--- src/rtl/boreal_sram_arbiter.sv ---
// Two-master round-robin arbiter in front of a single-port, 1-cycle-latency SRAM tile.
// One transaction in flight; out-of-range or misaligned addresses are answered locally.

module boreal_sram_arbiter_rsp_port #(
  parameter logic ID = 1'b0
) (
  input  logic        resp_act_i,
  input  logic        owner_i,
  input  logic [31:0] rdata_i,
  input  logic        err_i,
  output logic        valid_o,
  output logic [31:0] rdata_o,
  output logic        err_o
);
  assign valid_o = resp_act_i && (owner_i == ID);
  assign rdata_o = valid_o ? rdata_i : '0;
  assign err_o   = valid_o & err_i;
endmodule

module boreal_sram_arbiter #(
  parameter int unsigned WORDS     = 1024,
  parameter logic [31:0] BASE_ADDR = 32'h0000_0000
) (
  input  logic        clk,
  input  logic        rst,
  input  logic        m0_req_valid,
  output logic        m0_req_ready,
  input  logic        m0_req_we,
  input  logic [31:0] m0_req_addr,
  input  logic [31:0] m0_req_wdata,
  input  logic [3:0]  m0_req_wstrb,
  output logic        m0_resp_valid,
  input  logic        m0_resp_ready,
  output logic [31:0] m0_resp_rdata,
  output logic        m0_resp_err,
  input  logic        m1_req_valid,
  output logic        m1_req_ready,
  input  logic        m1_req_we,
  input  logic [31:0] m1_req_addr,
  input  logic [31:0] m1_req_wdata,
  input  logic [3:0]  m1_req_wstrb,
  output logic        m1_resp_valid,
  input  logic        m1_resp_ready,
  output logic [31:0] m1_resp_rdata,
  output logic        m1_resp_err,
  output logic        sram_req_valid,
  output logic        sram_req_we,
  output logic [31:0] sram_req_addr,
  output logic [31:0] sram_req_wdata,
  output logic [3:0]  sram_req_wstrb,
  input  logic        sram_resp_valid,
  input  logic [31:0] sram_resp_rdata,
  input  logic        sram_resp_err
);
  localparam int          NUM_M = 2;
  localparam logic [31:0] SPAN  = 32'(WORDS * 4);

  typedef enum logic [1:0] {IDLE, ISSUE, WAIT, RESP} state_t;

  typedef struct packed {
    logic        we;
    logic [31:0] off;
    logic [31:0] wdata;
    logic [3:0]  wstrb;
  } req_t;

  typedef struct packed {
    logic [31:0] rdata;
    logic        err;
  } rsp_t;

  logic [NUM_M-1:0]       req_valid, req_we, resp_ready, gnt;
  logic [NUM_M-1:0][31:0] req_addr, req_wdata;
  logic [NUM_M-1:0][3:0]  req_wstrb;
  logic [NUM_M-1:0]       rsp_valid, rsp_err;
  logic [NUM_M-1:0][31:0] rsp_rdata;

  assign req_valid  = {m1_req_valid, m0_req_valid};
  assign req_we     = {m1_req_we, m0_req_we};
  assign req_addr   = {m1_req_addr, m0_req_addr};
  assign req_wdata  = {m1_req_wdata, m0_req_wdata};
  assign req_wstrb  = {m1_req_wstrb, m0_req_wstrb};
  assign resp_ready = {m1_resp_ready, m0_resp_ready};

  state_t      state_q, state_d;
  logic        rr_q, rr_d;
  logic        owner_q, owner_d;
  req_t        req_q, req_d;
  rsp_t        rsp_q, rsp_d;

  logic        idle, sel, legal;
  logic [31:0] sel_addr, off;

  // rr_q names the master that wins a tie.
  assign idle   = (state_q == IDLE);
  assign gnt[0] = idle && req_valid[0] && (!req_valid[1] || !rr_q);
  assign gnt[1] = idle && req_valid[1] && (!req_valid[0] ||  rr_q);
  assign sel    = gnt[1];

  // Addresses below BASE_ADDR wrap to a large offset and fail the range test.
  assign sel_addr = req_addr[sel];
  assign off      = sel_addr - BASE_ADDR;
  assign legal    = (sel_addr[1:0] == 2'b00) && (off < SPAN);

  always_ff @(posedge clk) begin
    if (rst) begin
      state_q <= IDLE;
      rr_q    <= 1'b0;
      owner_q <= 1'b0;
      req_q   <= '0;
      rsp_q   <= '0;
    end else begin
      state_q <= state_d;
      rr_q    <= rr_d;
      owner_q <= owner_d;
      req_q   <= req_d;
      rsp_q   <= rsp_d;
    end
  end

  always_comb begin
    state_d = state_q;
    rr_d    = rr_q;
    owner_d = owner_q;
    req_d   = req_q;
    rsp_d   = rsp_q;
    unique case (state_q)
      IDLE: begin
        if (|gnt) begin
          owner_d = sel;
          rr_d    = ~sel;
          req_d   = '{we: req_we[sel], off: off, wdata: req_wdata[sel], wstrb: req_wstrb[sel]};
          if (legal) begin
            state_d = ISSUE;
            rsp_d   = '0;
          end else begin
            state_d = RESP;
            rsp_d   = '{rdata: 32'h0, err: 1'b1};
          end
        end
      end
      ISSUE: state_d = WAIT;
      WAIT: begin
        if (sram_resp_valid) begin
          rsp_d   = '{rdata: sram_resp_rdata, err: sram_resp_err};
          state_d = RESP;
        end
      end
      RESP: begin
        if (resp_ready[owner_q]) state_d = IDLE;
      end
      default: state_d = IDLE;
    endcase
  end

  // Tile fields are gated so the bus is quiet outside the issue cycle.
  assign sram_req_valid = (state_q == ISSUE);
  assign sram_req_we    = sram_req_valid & req_q.we;
  assign sram_req_addr  = sram_req_valid ? req_q.off   : '0;
  assign sram_req_wdata = sram_req_valid ? req_q.wdata : '0;
  assign sram_req_wstrb = sram_req_valid ? req_q.wstrb : '0;

  assign m0_req_ready = gnt[0];
  assign m1_req_ready = gnt[1];

  for (genvar m = 0; m < NUM_M; m++) begin : g_rsp
    boreal_sram_arbiter_rsp_port #(.ID(1'(m))) u_rsp (
      .resp_act_i (state_q == RESP),
      .owner_i    (owner_q),
      .rdata_i    (rsp_q.rdata),
      .err_i      (rsp_q.err),
      .valid_o    (rsp_valid[m]),
      .rdata_o    (rsp_rdata[m]),
      .err_o      (rsp_err[m])
    );
  end

  assign m0_resp_valid = rsp_valid[0];
  assign m0_resp_rdata = rsp_rdata[0];
  assign m0_resp_err   = rsp_err[0];
  assign m1_resp_valid = rsp_valid[1];
  assign m1_resp_rdata = rsp_rdata[1];
  assign m1_resp_err   = rsp_err[1];

endmodule

--- config.mk ---
export PLATFORM = asap7
export DESIGN_NAME = boreal_sram_arbiter
export DESIGN_NICKNAME = d
export VERILOG_FILES = /design/src/rtl/boreal_sram_arbiter.sv
export SDC_FILE = /design/constraint.sdc
export NUM_CORES = 1
export LEC_CHECK = 0
export BUFFER_PORTS_ARGS = -buffer_cell BUFx2_ASAP7_75t_R
export CORE_ASPECT_RATIO = 1.2
export CORE_MARGIN = 1.2
export CORE_UTILIZATION = 45
export CORNER = BC
export CTS_CLUSTER_DIAMETER = 10
export CTS_CLUSTER_SIZE = 12
export DETAILED_ROUTE_END_ITERATION = 6
export PLACE_DENSITY = 0.75
export SLEW_MARGIN = 20
export SYNTH_ARGS = -nofsm -noshare
export SYNTH_HDL_FRONTEND = slang
export SYNTH_HIERARCHICAL = 1
export SYNTH_MINIMUM_KEEP_SIZE = 0
export SYNTH_SLANG_ARGS = --single-unit
export TNS_END_PERCENT = 30
--- constraint.sdc ---
# times in ps, capacitances in fF
create_clock -name clk -period 267 [get_ports clk]
set_input_delay 40.05 -clock clk [delete_from_list [all_inputs] [get_ports clk]]
set_output_delay 40.05 -clock clk [all_outputs]
set_load 2 [all_outputs]
# == Word level (Yosys, flattened, before mapping) ==
# Cells that the tools add are included.
# word_totals
word_cells,66
regBits,106
in_bits,178
out_inout_bits,140
# classes
bitwise,5
n_mux,24
n_reduce_logical,19
eq_ne,6
n_lt_le_gt_ge,3
# op_table
operator,n
32-bit 2-to-1 mux,8
33-bit 2-to-1 mux,2
33-bit one-hot mux with 2 select lines,1
32-bit by 13-bit < comparator with 1-bit output (second input constant),1
4-bit 2-to-1 mux,3
2-bit 2-to-1 mux,4
2-bit one-hot mux with 4 select lines,1
1-bit logical AND,7
3-bit AND reduction,2
1-bit 2-to-1 mux,5
2-bit equality test (second input constant),2
2-bit zero test,2
1-bit by 2-bit < comparator with 1-bit output (second input constant),2
2-bit inequality test (second input constant),2
1-bit bitwise AND,3
1-bit zero test,3
2-bit by 1-bit equality test with 1-bit output (second input constant),1
1-bit logical OR,2
2-bit by 1-bit inequality test with 1-bit output (second input constant),1
1-bit NOT,2
2-bit AND reduction,1
2-bit nonzero test,1
2-bit OR reduction,1

# == Depth between registers and ports, before layout ==
# Gate-level depths: netlist of run 1.
# logic_depth
ltp_word,10
mapped_depth,9
depth_no_buf,6

# == Modules after synthesis ==
# The synthesis of run 1 kept the hierarchy.
# by_module_without_submodules
mod,instances,cells_per_inst,area_per_inst_um2,seq_area_each_um2
boreal_sram_arbiter,1,627,79.738,30.910
boreal_sram_arbiter_rsp_port at g_rsp[0].u_rsp,1,42,7.800,0.000
boreal_sram_arbiter_rsp_port at g_rsp[1].u_rsp,1,41,3.849,0.000

# == Worst setup path after synthesis of run 1 ==
# OpenSTA, ideal clock, no wires.
# synth_timing
kind,reg2reg
start,reg state_q[1]
end,reg rsp_q[28] (netlist name)
n_path_buf,2
period_less_slack_ps,204.8
t_arrival_ps,189.7
setup_time_ps,15.0
required_time_ps,252.0
stages_incl_launch_ff,8
path_slack_ps,62.2
path_cell_list,DFFHQNx1 -> OA211x2 -> BUFx3 -> AO21x1 -> NAND2x1 -> BUFx2 -> AO22x1 -> AND2x2
# synth_between
elab_chain_len,6
elab_cells_between_ends,12
cone_classes,3 x eq/ne; 1 x mux; 8 x reduce/logical
# synth_rtl
item,line_no,text
start: declaration,85,"state_t state_q, state_d;"
start signal: assignment,113,state_q <= state_d;
2-bit zero test,"95, 127",
"1-bit logical AND, on equally long branches (2 in series)","96, 97",
2-bit OR reduction,129,if (|gnt) begin
2-bit by 1-bit inequality test with 1-bit output (no line),--,
3-bit AND reduction (no line),--,
end signal: assignment,117,rsp_q <= rsp_d;
end: declaration,89,"rsp_t rsp_q, rsp_d;"
# Several ways; a longest one is shown, not always the timed one.
# A chain may end at the register's enable or synchronous reset.

# == Final worst setup path of run 1 ==
# layout_timing
start,reg state_q[1]
end,out sram_req_addr[20]
# layout_between
elab_chain_len,2
# layout_rtl
item,line_no,text
2-bit by 1-bit equality test with 1-bit output,157,assign sram_req_valid = (state_q == ISSUE);
32-bit 2-to-1 mux,159,assign sram_req_addr = sram_req_valid ? req_q.off : '0;
end: declaration,48,"output logic [31:0] sram_req_addr,"
# No other way between the ends.

==> impl_metrics.ini, run 1 <==
[logic_synthesis]
synth-seq-cells = 106
syn_area_per_cell_um2 = 0.129
synthXorXnorAreaFrac_pct = 0
yosys-top-cells-area = DFFHQNx1 (34%), NOR2x1 (14%), AO22x1 (8.3%), AND2x2 (7.5%), AND3x4 (6.5%)
synthAdderAreaFrac_pct = 0
yosys_warnings = 34
synthCells = 710
synth_cell_types = 29
synthSimpleGateAreaFrac_pct = 37.9
yosysTopAreaCell = DFFHQNx1
synth-compound-area-share_pct = 18.5
synth_area_um2 = 91.4
syn-num-nets = 888
synth_comb_area_leader = simple AND/OR/NAND/NOR gates
seq_area_frac_synth_pct = 33.8
synth_top_area_share_pct = 33.8

[worst_hold_path]
hold_path.class = in -> reg
holdCritStartpoint = m1_req_wdata[26]

[global_route]
grt_use_total_pct = 10.2
grt_pass1_wl_mm = 3.67
grt_max_degree = 70
first_global_vias = 7038
grt.overflow.total = 0

[sta]
max_freq_ghz = 3.84
skew_ps = 3.25
setup_viol = 0
rsz0062_at_grt = yes
fin_ws_ps = 6.72
tns_ps = 0
slew_headroom_pct = 65.8
slew_violations = 0
worstMarginPinSlew_ps = 110
post-route-period-util_pct = 97.5
hold_viol = 0
period_minus_slack_ps = 260

[worst_setup_path]
reg2reg_from = state_q[1]$_SDFFE_PP0P_
critical_path.max_stage_delay_ps = 55
critical_path_class = reg -> out
worstPathArrival_ps = 220
cp_max_fo = 12
critPathLaunch = state_q[1]$_SDFFE_PP0P_
path_cells = INVx1 > OR2x2 > BUFx3 > NOR2x1 > BUFx2
critPathLaunchType = flop
cp.required_ps = 227
critPathCaptureType = primary output
slowest_stage = DFFHQNx2

[drt]
dr_wl_m4_um = 303
top_layer = M5
final_antenna_net_count = 0
routed_via_density = 6.77
drc = 0
wl_m2_um = 910
drt_iter0_markers = 154
num_vias = 7571
wl_mm = 2.46
first_pass_iters = 4
wire_per_inst_um = 2.19
wl_m3_mm = 1.01

[clock_network]
clk-insertion-delay-late_ps = 50
cts_tree = built
cts_buffers = 9
clockBufferDepth = 2
clock_sinks = 106
clkTransAtPathRegs_ps = 25
htreeDepth = 3
clockRootBuffer = BUFx4

[run]
cap_violations = 0

[placed_design]
port_buffers = 317
place_congestion = 0.543
dp_hpwl_mm = 1.85
dp_worst_setup_slack_ps = 36.6
dpl-instance-area_um2 = 113

[layout]
layout_commonest_cell = BUFx2
n_fill_cell = 1115
drive_gt1_share_pct = 55.1
final_cell_mix = BUFx2 (319), NOR2x1 (141), DFFHQNx1 (105)
antenna_cells = 0
final_nets = 1178
area_growth_pct = 27.4
fin_area_um2 = 116

[floorplan]
die_w_um = 15.4
num_io_pins = 318
die_h_um = 18.0
floorplan.die_area_um2 = 278
start_util_pct = 45.8
core.rowCount = 57
core_um2 = 199

[status]
outcome = finished clean

[power_and_ir_drop]
powerDensity_mw_per_mm2 = 15300
ir_drop_v = 0.00524
p_leak_nw = 74.9
## through the flow
| stage | utilization, % | cells | total power [mW] | hold WS, ps |
|---|---|---|---|---|
| finish | 58.4 | 1119 | 1.78 | 6.62 |
| detailed placement | 56.8 | 1095 | 1.39 | 43.7 |
| global route | 58.4 | 1119 | 1.84 | 3.41 |
| floorplan | - | 710 | 1.31 | 41.2 |
| global placement | 56.8 | 1095 | 1.39 | 43.4 |
| CTS | 57.9 | 1112 | 1.77 | 4.96 |
## sequential cells by signal (all words and copies together) (netlist names)
| name | count |
|---|---|
| rsp_q | 33 |
| req_q | 69 |
| rr_q | 1 |
| state_q | 2 |
| owner_q | 1 |
## report_power, final
| group | switching (mW) | internal (mW) | total (mW) | leakage (nW) |
|---|---|---|---|---|
| registers | 0.0571 | 0.716 | 0.773 | 17.3 |
| logic | 0.304 | 0.307 | 0.611 | 55.9 |
| clock network | 0.215 | 0.180 | 0.395 | 1.76 |
| total | 0.577 | 1.20 | 1.78 | 74.9 |
## synthesized netlist by cell type
library cell,instances
NAND3x1,1
AOI21x1,2
AO21x1,4
AND3x1,36
OA21x2,28
AO22x1,58
OR5x1,3
AOI22x1,1
INVx1,40
OR4x1,8
BUFx3,8
AND3x4,29
OR3x1,48
INVx3,1
BUFx4f,1
DFFHQNx1,106
OR2x2,1
OAI22x1,1
AND4x1,1
AOI211x1,1
AND2x4,1
NAND2x1,3
BUFx12f,6
AND2x2,78
NOR2x1,142
AND3x2,2
OA211x2,46
BUFx6f,11
BUFx2,43
## timing repair
item	in CTS	in global routing
hold endpoints to repair	1	0
pin swaps	0	1
setup endpoints to repair	4	109
gates resized for setup	2	6
setup buffers	0	6
cloned	0	1
hold buffers	1	0
## final cells by class
class | instances | area, µm² | area share, %
clock buffers | 13 | 1.78 | 1.53
clock inverters | 3 | 0.321 | 0.276
flip-flops and latches | 106 | 30.9 | 26.6
multi-input cells | 494 | 51.6 | 44.3
inverters | 41 | 1.85 | 1.59
repair buffers | 348 | 26.6 | 22.9
well taps | 114 | 3.32 | 2.86
## per-layer routing
layer / GRT usage [%] / vias up
M2: 22.2 / 3823
M6: 0 / 0
M3: 17.4 / 559
M5: 5.93 / 0
M1: - / 2994
M4: 5.11 / 195
M7: 0 / -
## logic make-up after synthesis
logic type      after synthesis
flops                       106
compound gates              141
simple gates                353
buf+inv                     110
## path summary, 6_finish.rpt
check | endpoint | slack [ps] | cells past startpoint
worst max register to register | req_q[65]$_SDFFE_PP0P_ | 45 | 6
worst min register to register | owner_q$_SDFFE_PP0P_ | 44 | 1
worst max-delay path | sram_req_addr[20] | 7 | 5
worst min-delay path | req_q[30]$_SDFFE_PP0P_ | 7 | 2
## worst max-delay path, delay by kind of cell, from the launching register on
kind	cells	cell delay (ps)
and+or+nand+nor	2	44
buffers and inverters	3	66
DFF	1	55
Note: power is estimated with default switching activity, not from simulation.
==> run 2: changes to the inputs <==
--- a/config.mk
+++ b/config.mk
@@ -5,15 +5,17 @@
 export SDC_FILE = /design/constraint.sdc
 export NUM_CORES = 1
 export LEC_CHECK = 0
+export ABC_AREA = 1
 export BUFFER_PORTS_ARGS = -buffer_cell BUFx2_ASAP7_75t_R
 export CORE_ASPECT_RATIO = 1.2
 export CORE_MARGIN = 1.2
-export CORE_UTILIZATION = 45
+export CORE_UTILIZATION = 50
 export CORNER = BC
 export CTS_CLUSTER_DIAMETER = 10
 export CTS_CLUSTER_SIZE = 12
 export DETAILED_ROUTE_END_ITERATION = 6
-export PLACE_DENSITY = 0.75
+export HOLD_SLACK_MARGIN = 10.0
+export PLACE_DENSITY = 0.82
 export SLEW_MARGIN = 20
 export SYNTH_ARGS = -nofsm -noshare
 export SYNTH_HDL_FRONTEND = slang
==> impl_metrics.ini, run 2 <==
[worst_setup_path]
slowest_stage = DFFHQNx2
cp_max_fo = 73
critical_path_class = reg -> out
critPathBufInv = 2
worstPathArrival_ps = 232
critical_path.top_delay_family = flip-flops
critical_path.max_stage_delay_ps = 51
path_cells = BUFx12f > AND3x1 > BUFx2
critPathCaptureType = primary output
cp.required_ps = 227
critPathLaunchType = flop

[placed_design]
place_congestion = 0.549
post-place-cells = 1271
dpl-instance-area_um2 = 119
dp_hpwl_mm = 1.96
port_buffers = 317

[drt]
wire_per_inst_um = 1.95
wl_mm = 2.53
drt_iter0_markers = 174
dr_wl_m4_um = 335
final_antenna_net_count = 0
routed_via_density = 6.43
num_vias = 8352
wl_m2_um = 881
wl_m3_mm = 1.14
first_pass_iters = 4
drc = 0

[sta]
fin_ws_ps = -5.44
tns_ps = -80.7
setup_viol = 25
period_minus_slack_ps = 272
rsz0062_at_grt = no
worstMarginPinSlew_ps = 193
post-route-period-util_pct = 102
slew_violations = 0
skew_ps = 3.13
slew_headroom_pct = 39.6
hold_viol = 0
max_freq_ghz = 3.67
holdWs_ps = 13.4

[power_and_ir_drop]
ir_drop_v = 0.00954
clockPowerShare_pct = 10.7
p_comb_share_pct = 59.7
p_leak_nw = 75.5
switching_power_mw = 1.40
switching_share_pct = 40.3
powerDensity_mw_per_mm2 = 28400
pwr-share-seq_pct = 29.6
p_int_mw = 2.08

[global_route]
grt_use_m2_pct = 23.6
top_usage_layer = M2
use_m3_pct = 22.2
grt_use_total_pct = 11.3
grt_use_m4_pct = 5.37
grt_pass1_wl_mm = 3.84
grt_max_degree = 74
grt.overflow.total = 0
first_global_vias = 8024

[logic_synthesis]
seq_area_frac_synth_pct = 32.3
synth_area_um2 = 95.6
syn_area_per_cell_um2 = 0.108
synthFlopType = DFFHQNx1
synthCells = 889
synth_commonest_cells = INVx1 (195), AO21x1 (109), DFFHQNx1 (106), NOR2x1 (75), AND3x1 (69)
synth_cell_types = 25
synthArstFlopShare_pct = 0
synth_top_area_share_pct = 32.3
synth-seq-cells = 106
yosysTopAreaCell = DFFHQNx1
synth_most_common_cell = INVx1
yosys_warnings = 34
yosys-top-cells-area = DFFHQNx1 (32%), AO21x1 (10%), INVx1 (8.9%), NOR2x1 (6.9%), AND3x1 (6.3%)
syn-num-nets = 1067

[floorplan]
die_h_um = 17.5
core_um2 = 186
start_util_pct = 51.4
core.rowCount = 55
floorplan.die_area_um2 = 264
die_w_um = 15.0
num_io_pins = 318

[layout]
final_nets = 1362
layout_top_registers = req_q x69, rsp_q x33, state_q x2
n_fill_cell = 1091
fin_area_um2 = 122
area_growth_pct = 28.1
regMostFlops = req_q
antenna_cells = 0
layout_commonest_cell = BUFx2
multiInputGateArea_um2 = 50.2
largest_reg_flops = 69
seq_area_um2 = 30.9
final_cell_mix = BUFx2 (320), INVx1 (193), AO21x1 (109)
drive_gt1_share_pct = 44.4
fin_cells = 1299

[status]
violations = negative setup slack
outcome = finished with violations

[clock_network]
clk-insertion-delay-late_ps = 50
cts_tree = built
clkTransAtPathRegs_ps = 23
clockBufferDepth = 2
cts_buffers = 9
clock_sinks = 106
htreeDepth = 3
clockRootBuffer = BUFx4

[run]
cap_violations = 0

[worst_hold_path]
hold_path.class = in -> reg
run 2: cell types whose count changed in the layout (fill, tap and decap cells not counted), moves of 26 or more:
| cell | before | now |
|---|---|---|
| INVx1 | 38 | 193 |
| OA21x2 | 28 | 54 |
| AND2x2 | 78 | 47 |
| AO32x1 | 0 | 26 |
| OR3x1 | 48 | 0 |
| AND3x1 | 36 | 69 |
| AND3x4 | 29 | 0 |
| NAND2x1 | 3 | 38 |
| AO22x1 | 58 | 0 |
| AO21x1 | 4 | 109 |
| NOR2x1 | 141 | 74 |
run 2: cell families after synthesis:
kind of cell	after synthesis	share of synthesized area (%)
DFF	106	32.3
buffers and inverters	270	15.2
AOI/OAI and AO/OA	260	27.7
and+or+nand+nor	253	24.8
run 2: cell type report:
class	count	area share (%)
multi-input cells	513	41.0
flip-flops and latches	106	25.3
repair buffers	355	22.3
inverters	199	7.21
well taps	110	2.62
clock buffers	12	1.26
clock inverters	4	0.310
run 2: worst paths after layout:
kind                                               from                      to  slack, ps  cells past startpoint
worst max-delay path            state_q[1]$_SDFFE_PP0P_      sram_req_wdata[11]         -5                      3
worst min-delay path                    m0_req_addr[18]  req_q[54]$_SDFFE_PP0P_         13                      4
worst max register to register  state_q[1]$_SDFFE_PP0P_  req_q[15]$_SDFFE_PP0P_         26                      8
worst min register to register   req_q[63]$_SDFFE_PP0P_  req_q[63]$_SDFFE_PP0P_         46                      2
run 2: per-layer routing:
metal	vias up	share of wire (%)
M6	0	0
M7	-	0
M2	4185	35
M4	163	13
M1	3421	-
M5	0	6.6
M3	583	45
run 2: timing repair:
action                                 in CTS  in global routing
hold buffers                                2                  0
pin swaps                                   3                  1
setup buffers                               6                  4
endpoints found under the hold margin       2                  0
gates resized for setup                     7                  5
setup endpoints to repair                  70                 15
run 2: worst min-delay path, cell delays in order:
cell and delay (ps):
BUFx2 11, OAI21x1 5, OAI21x1 5, OA21x2 16
run 2: power groups by stage:
stage / registers (mW) / clock network, mW / logic, mW
2_1_floorplan: 1.05 / 0 / 1.76
4_1_cts: 1.03 / 0.374 / 2.06
3_5_place_dp: 1.06 / 0 / 2.03
5_1_grt: 1.04 / 0.390 / 2.17
6_report: 1.03 / 0.372 / 2.08
3_3_place_gp: 1.06 / 0 / 2.01
run 2: metrics by stage:
step	power (mW)	worst slack [ps]	utilization (%)
finish	3.48	-5.44	65.8
global route	3.60	0.284	65.8
CTS	3.46	0.191	65.5
detailed placement	3.08	2.77	64.0
global placement	3.07	10.1	64.0
floorplan	2.81	50.7	-
==> run 3: changes to the inputs <==
--- a/config.mk
+++ b/config.mk
@@ -5,7 +5,6 @@
 export SDC_FILE = /design/constraint.sdc
 export NUM_CORES = 1
 export LEC_CHECK = 0
-export ABC_AREA = 1
 export BUFFER_PORTS_ARGS = -buffer_cell BUFx2_ASAP7_75t_R
 export CORE_ASPECT_RATIO = 1.2
 export CORE_MARGIN = 1.2
==> impl_metrics.ini, run 3 (synthesis gave the netlist of run 1 again) <==
[worst_setup_path]
critical_path.top_delay_family = buffers and inverters
path_cells = BUFx6f > NOR2x2 > BUFx6f > AND3x4 > BUFx2
reg2reg_setup_slack_ps = 37
cp_max_fo = 27
critPathCaptureType = primary output
cp_common_cell = BUFx6f
critical_path_class = reg -> out
cp.required_ps = 227
slowest_stage = DFFHQNx2
worstPathArrival_ps = 227
critPathBufInv = 3
critical_path.max_stage_delay_ps = 51
critPathLaunchType = flop

[global_route]
grt.overflow.total = 0
grt_use_total_pct = 11.5
first_global_vias = 7381
grt_pass1_wl_mm = 3.75
grt_max_degree = 60

[power_and_ir_drop]
ir_drop_v = 0.00392
clockPowerShare_pct = 18.0
switching_share_pct = 32.7
p_int_mw = 1.15
switching_power_mw = 0.558
finalPower_mw = 1.71
p_leak_nw = 76.3
pwr-share-seq_pct = 45.4
p_comb_share_pct = 36.6
powerDensity_mw_per_mm2 = 14400

[floorplan]
die_w_um = 14.7
floorplan.die_area_um2 = 254
start_util_pct = 51.1
core.rowCount = 54
core_um2 = 179
die_h_um = 17.2
num_io_pins = 318

[placed_design]
dp_hpwl_mm = 1.84
dp_worst_setup_slack_ps = 36.1
place_congestion = 0.541
port_buffers = 317

[drt]
first_pass_iters = 3
wire_per_inst_um = 2.14
num_vias = 7788
wl_mm = 2.45
drt_iter0_markers = 143
drc = 0
routed_via_density = 6.79
final_antenna_net_count = 0

[status]
violations = negative setup slack
outcome = finished with violations

[sta]
tns_ps = -1.16
period_minus_slack_ps = 268
post-route-period-util_pct = 100
worstMarginPinSlew_ps = 99.9
slew_headroom_pct = 68.8
max_freq_ghz = 3.74
skew_ps = 4.60
slew_violations = 0
rsz0062_at_grt = yes
fin_ws_ps = -0.540
setup_viol = 5
hold_viol = 0

[clock_network]
htreeDepth = 3
clockRootBuffer = BUFx4
clock_sinks = 106
clockBufferDepth = 2
cts_tree = built
cts_buffers = 9
clk-insertion-delay-late_ps = 50
clkTransAtPathRegs_ps = 22

[layout]
antenna_cells = 0
layout_top_registers = req_q x69, rsp_q x33, state_q x2
final_nets = 1214
n_fill_cell = 920
final_cell_mix = BUFx2 (360), NOR2x1 (141), DFFHQNx1 (104)
layout_commonest_cell = BUFx2
largest_reg_flops = 69
regMostFlops = req_q
area_growth_pct = 29.7
drive_gt1_share_pct = 56.7

[run]
cap_violations = 0

[worst_hold_path]
hold_path.class = in -> reg
## run 3: cell count changes in the layout (fill, tap and decap cells not counted), moves of 40 or more
cell	delta
INVx1	-155
NOR2x1	+67
OR3x1	+48
BUFx2	+40
AO22x1	+58
AO21x1	-105
## run 3: power groups by stage
stage	Combinational, mW	Sequential, mW	Clock (mW)
floorplan	0.513	0.793	0
global placement	0.586	0.799	0
detailed placement	0.590	0.800	0
CTS	0.608	0.777	0.312
global route	0.654	0.779	0.326
finish	0.624	0.775	0.308
## run 3: final cells by class
cell class                 instances  area [µm²]  share of cell area [%]
clock buffer                      12        1.27                    1.07
clock inverter                     2       0.146                   0.123
inverter                          41        1.87                    1.57
multi-input combinational        494        51.6                    43.6
sequential                       106        30.9                    26.1
tap                              108        3.15                    2.66
timing repair buffer             384        29.5                    24.9
## run 3: worst min-delay path, delay by kind of cell
kind                   cells  cell delay, ps
buffers and inverters      1              10
AO/OA/AOI/OAI              1              14
AND/OR/NAND/NOR            1              13
## run 3: worst paths after layout
kind / from / to / depth (start not counted)
max: state_q[1]$_SDFFE_PP0P_ / m0_resp_rdata[13] / 5
min: sram_resp_rdata[7] / rsp_q[8]$_SDFFE_PP0P_ / 3
max reg2reg: state_q[0]$_SDFFE_PP0P_ / rsp_q[7]$_SDFFE_PP0P_ / 7
min reg2reg: owner_q$_SDFFE_PP0P_ / owner_q$_SDFFE_PP0P_ / 1
## run 3: layer usage
layer | wire (µm) | global-route usage, % | share of wire [%] | vias up
M1 | - | - | - | 3064
M2 | 792 | 23.4 | 32 | 3932
M3 | 1070 | 21.1 | 43 | 595
M4 | 372 | 5.87 | 15 | 197
M5 | 219 | 6.66 | 8.9 | 0
M6 | 0 | 0 | 0 | 0
M7 | 0 | 0 | 0 | -
## run 3: metrics by stage
stage	instance area, µm²	utilization, %	hold slack, ps	instances
2_1_floorplan	91.4	-	41.2	710
3_3_place_gp	113	63.2	43.0	1086
3_5_place_dp	113	63.2	43.5	1086
4_1_cts	118	65.9	11.2	1144
5_1_grt	118	66.3	10.6	1147
6_report	118	66.3	13.6	1147
## run 3: timing repair
item	4_1_cts	5_1_grt
hold buffers	44	0
pin swaps	1	0
endpoints found under the setup margin	111	90
gates cloned	0	0
hold endpoints to repair	46	0
setup buffers	0	3
gates resized for setup	7	6
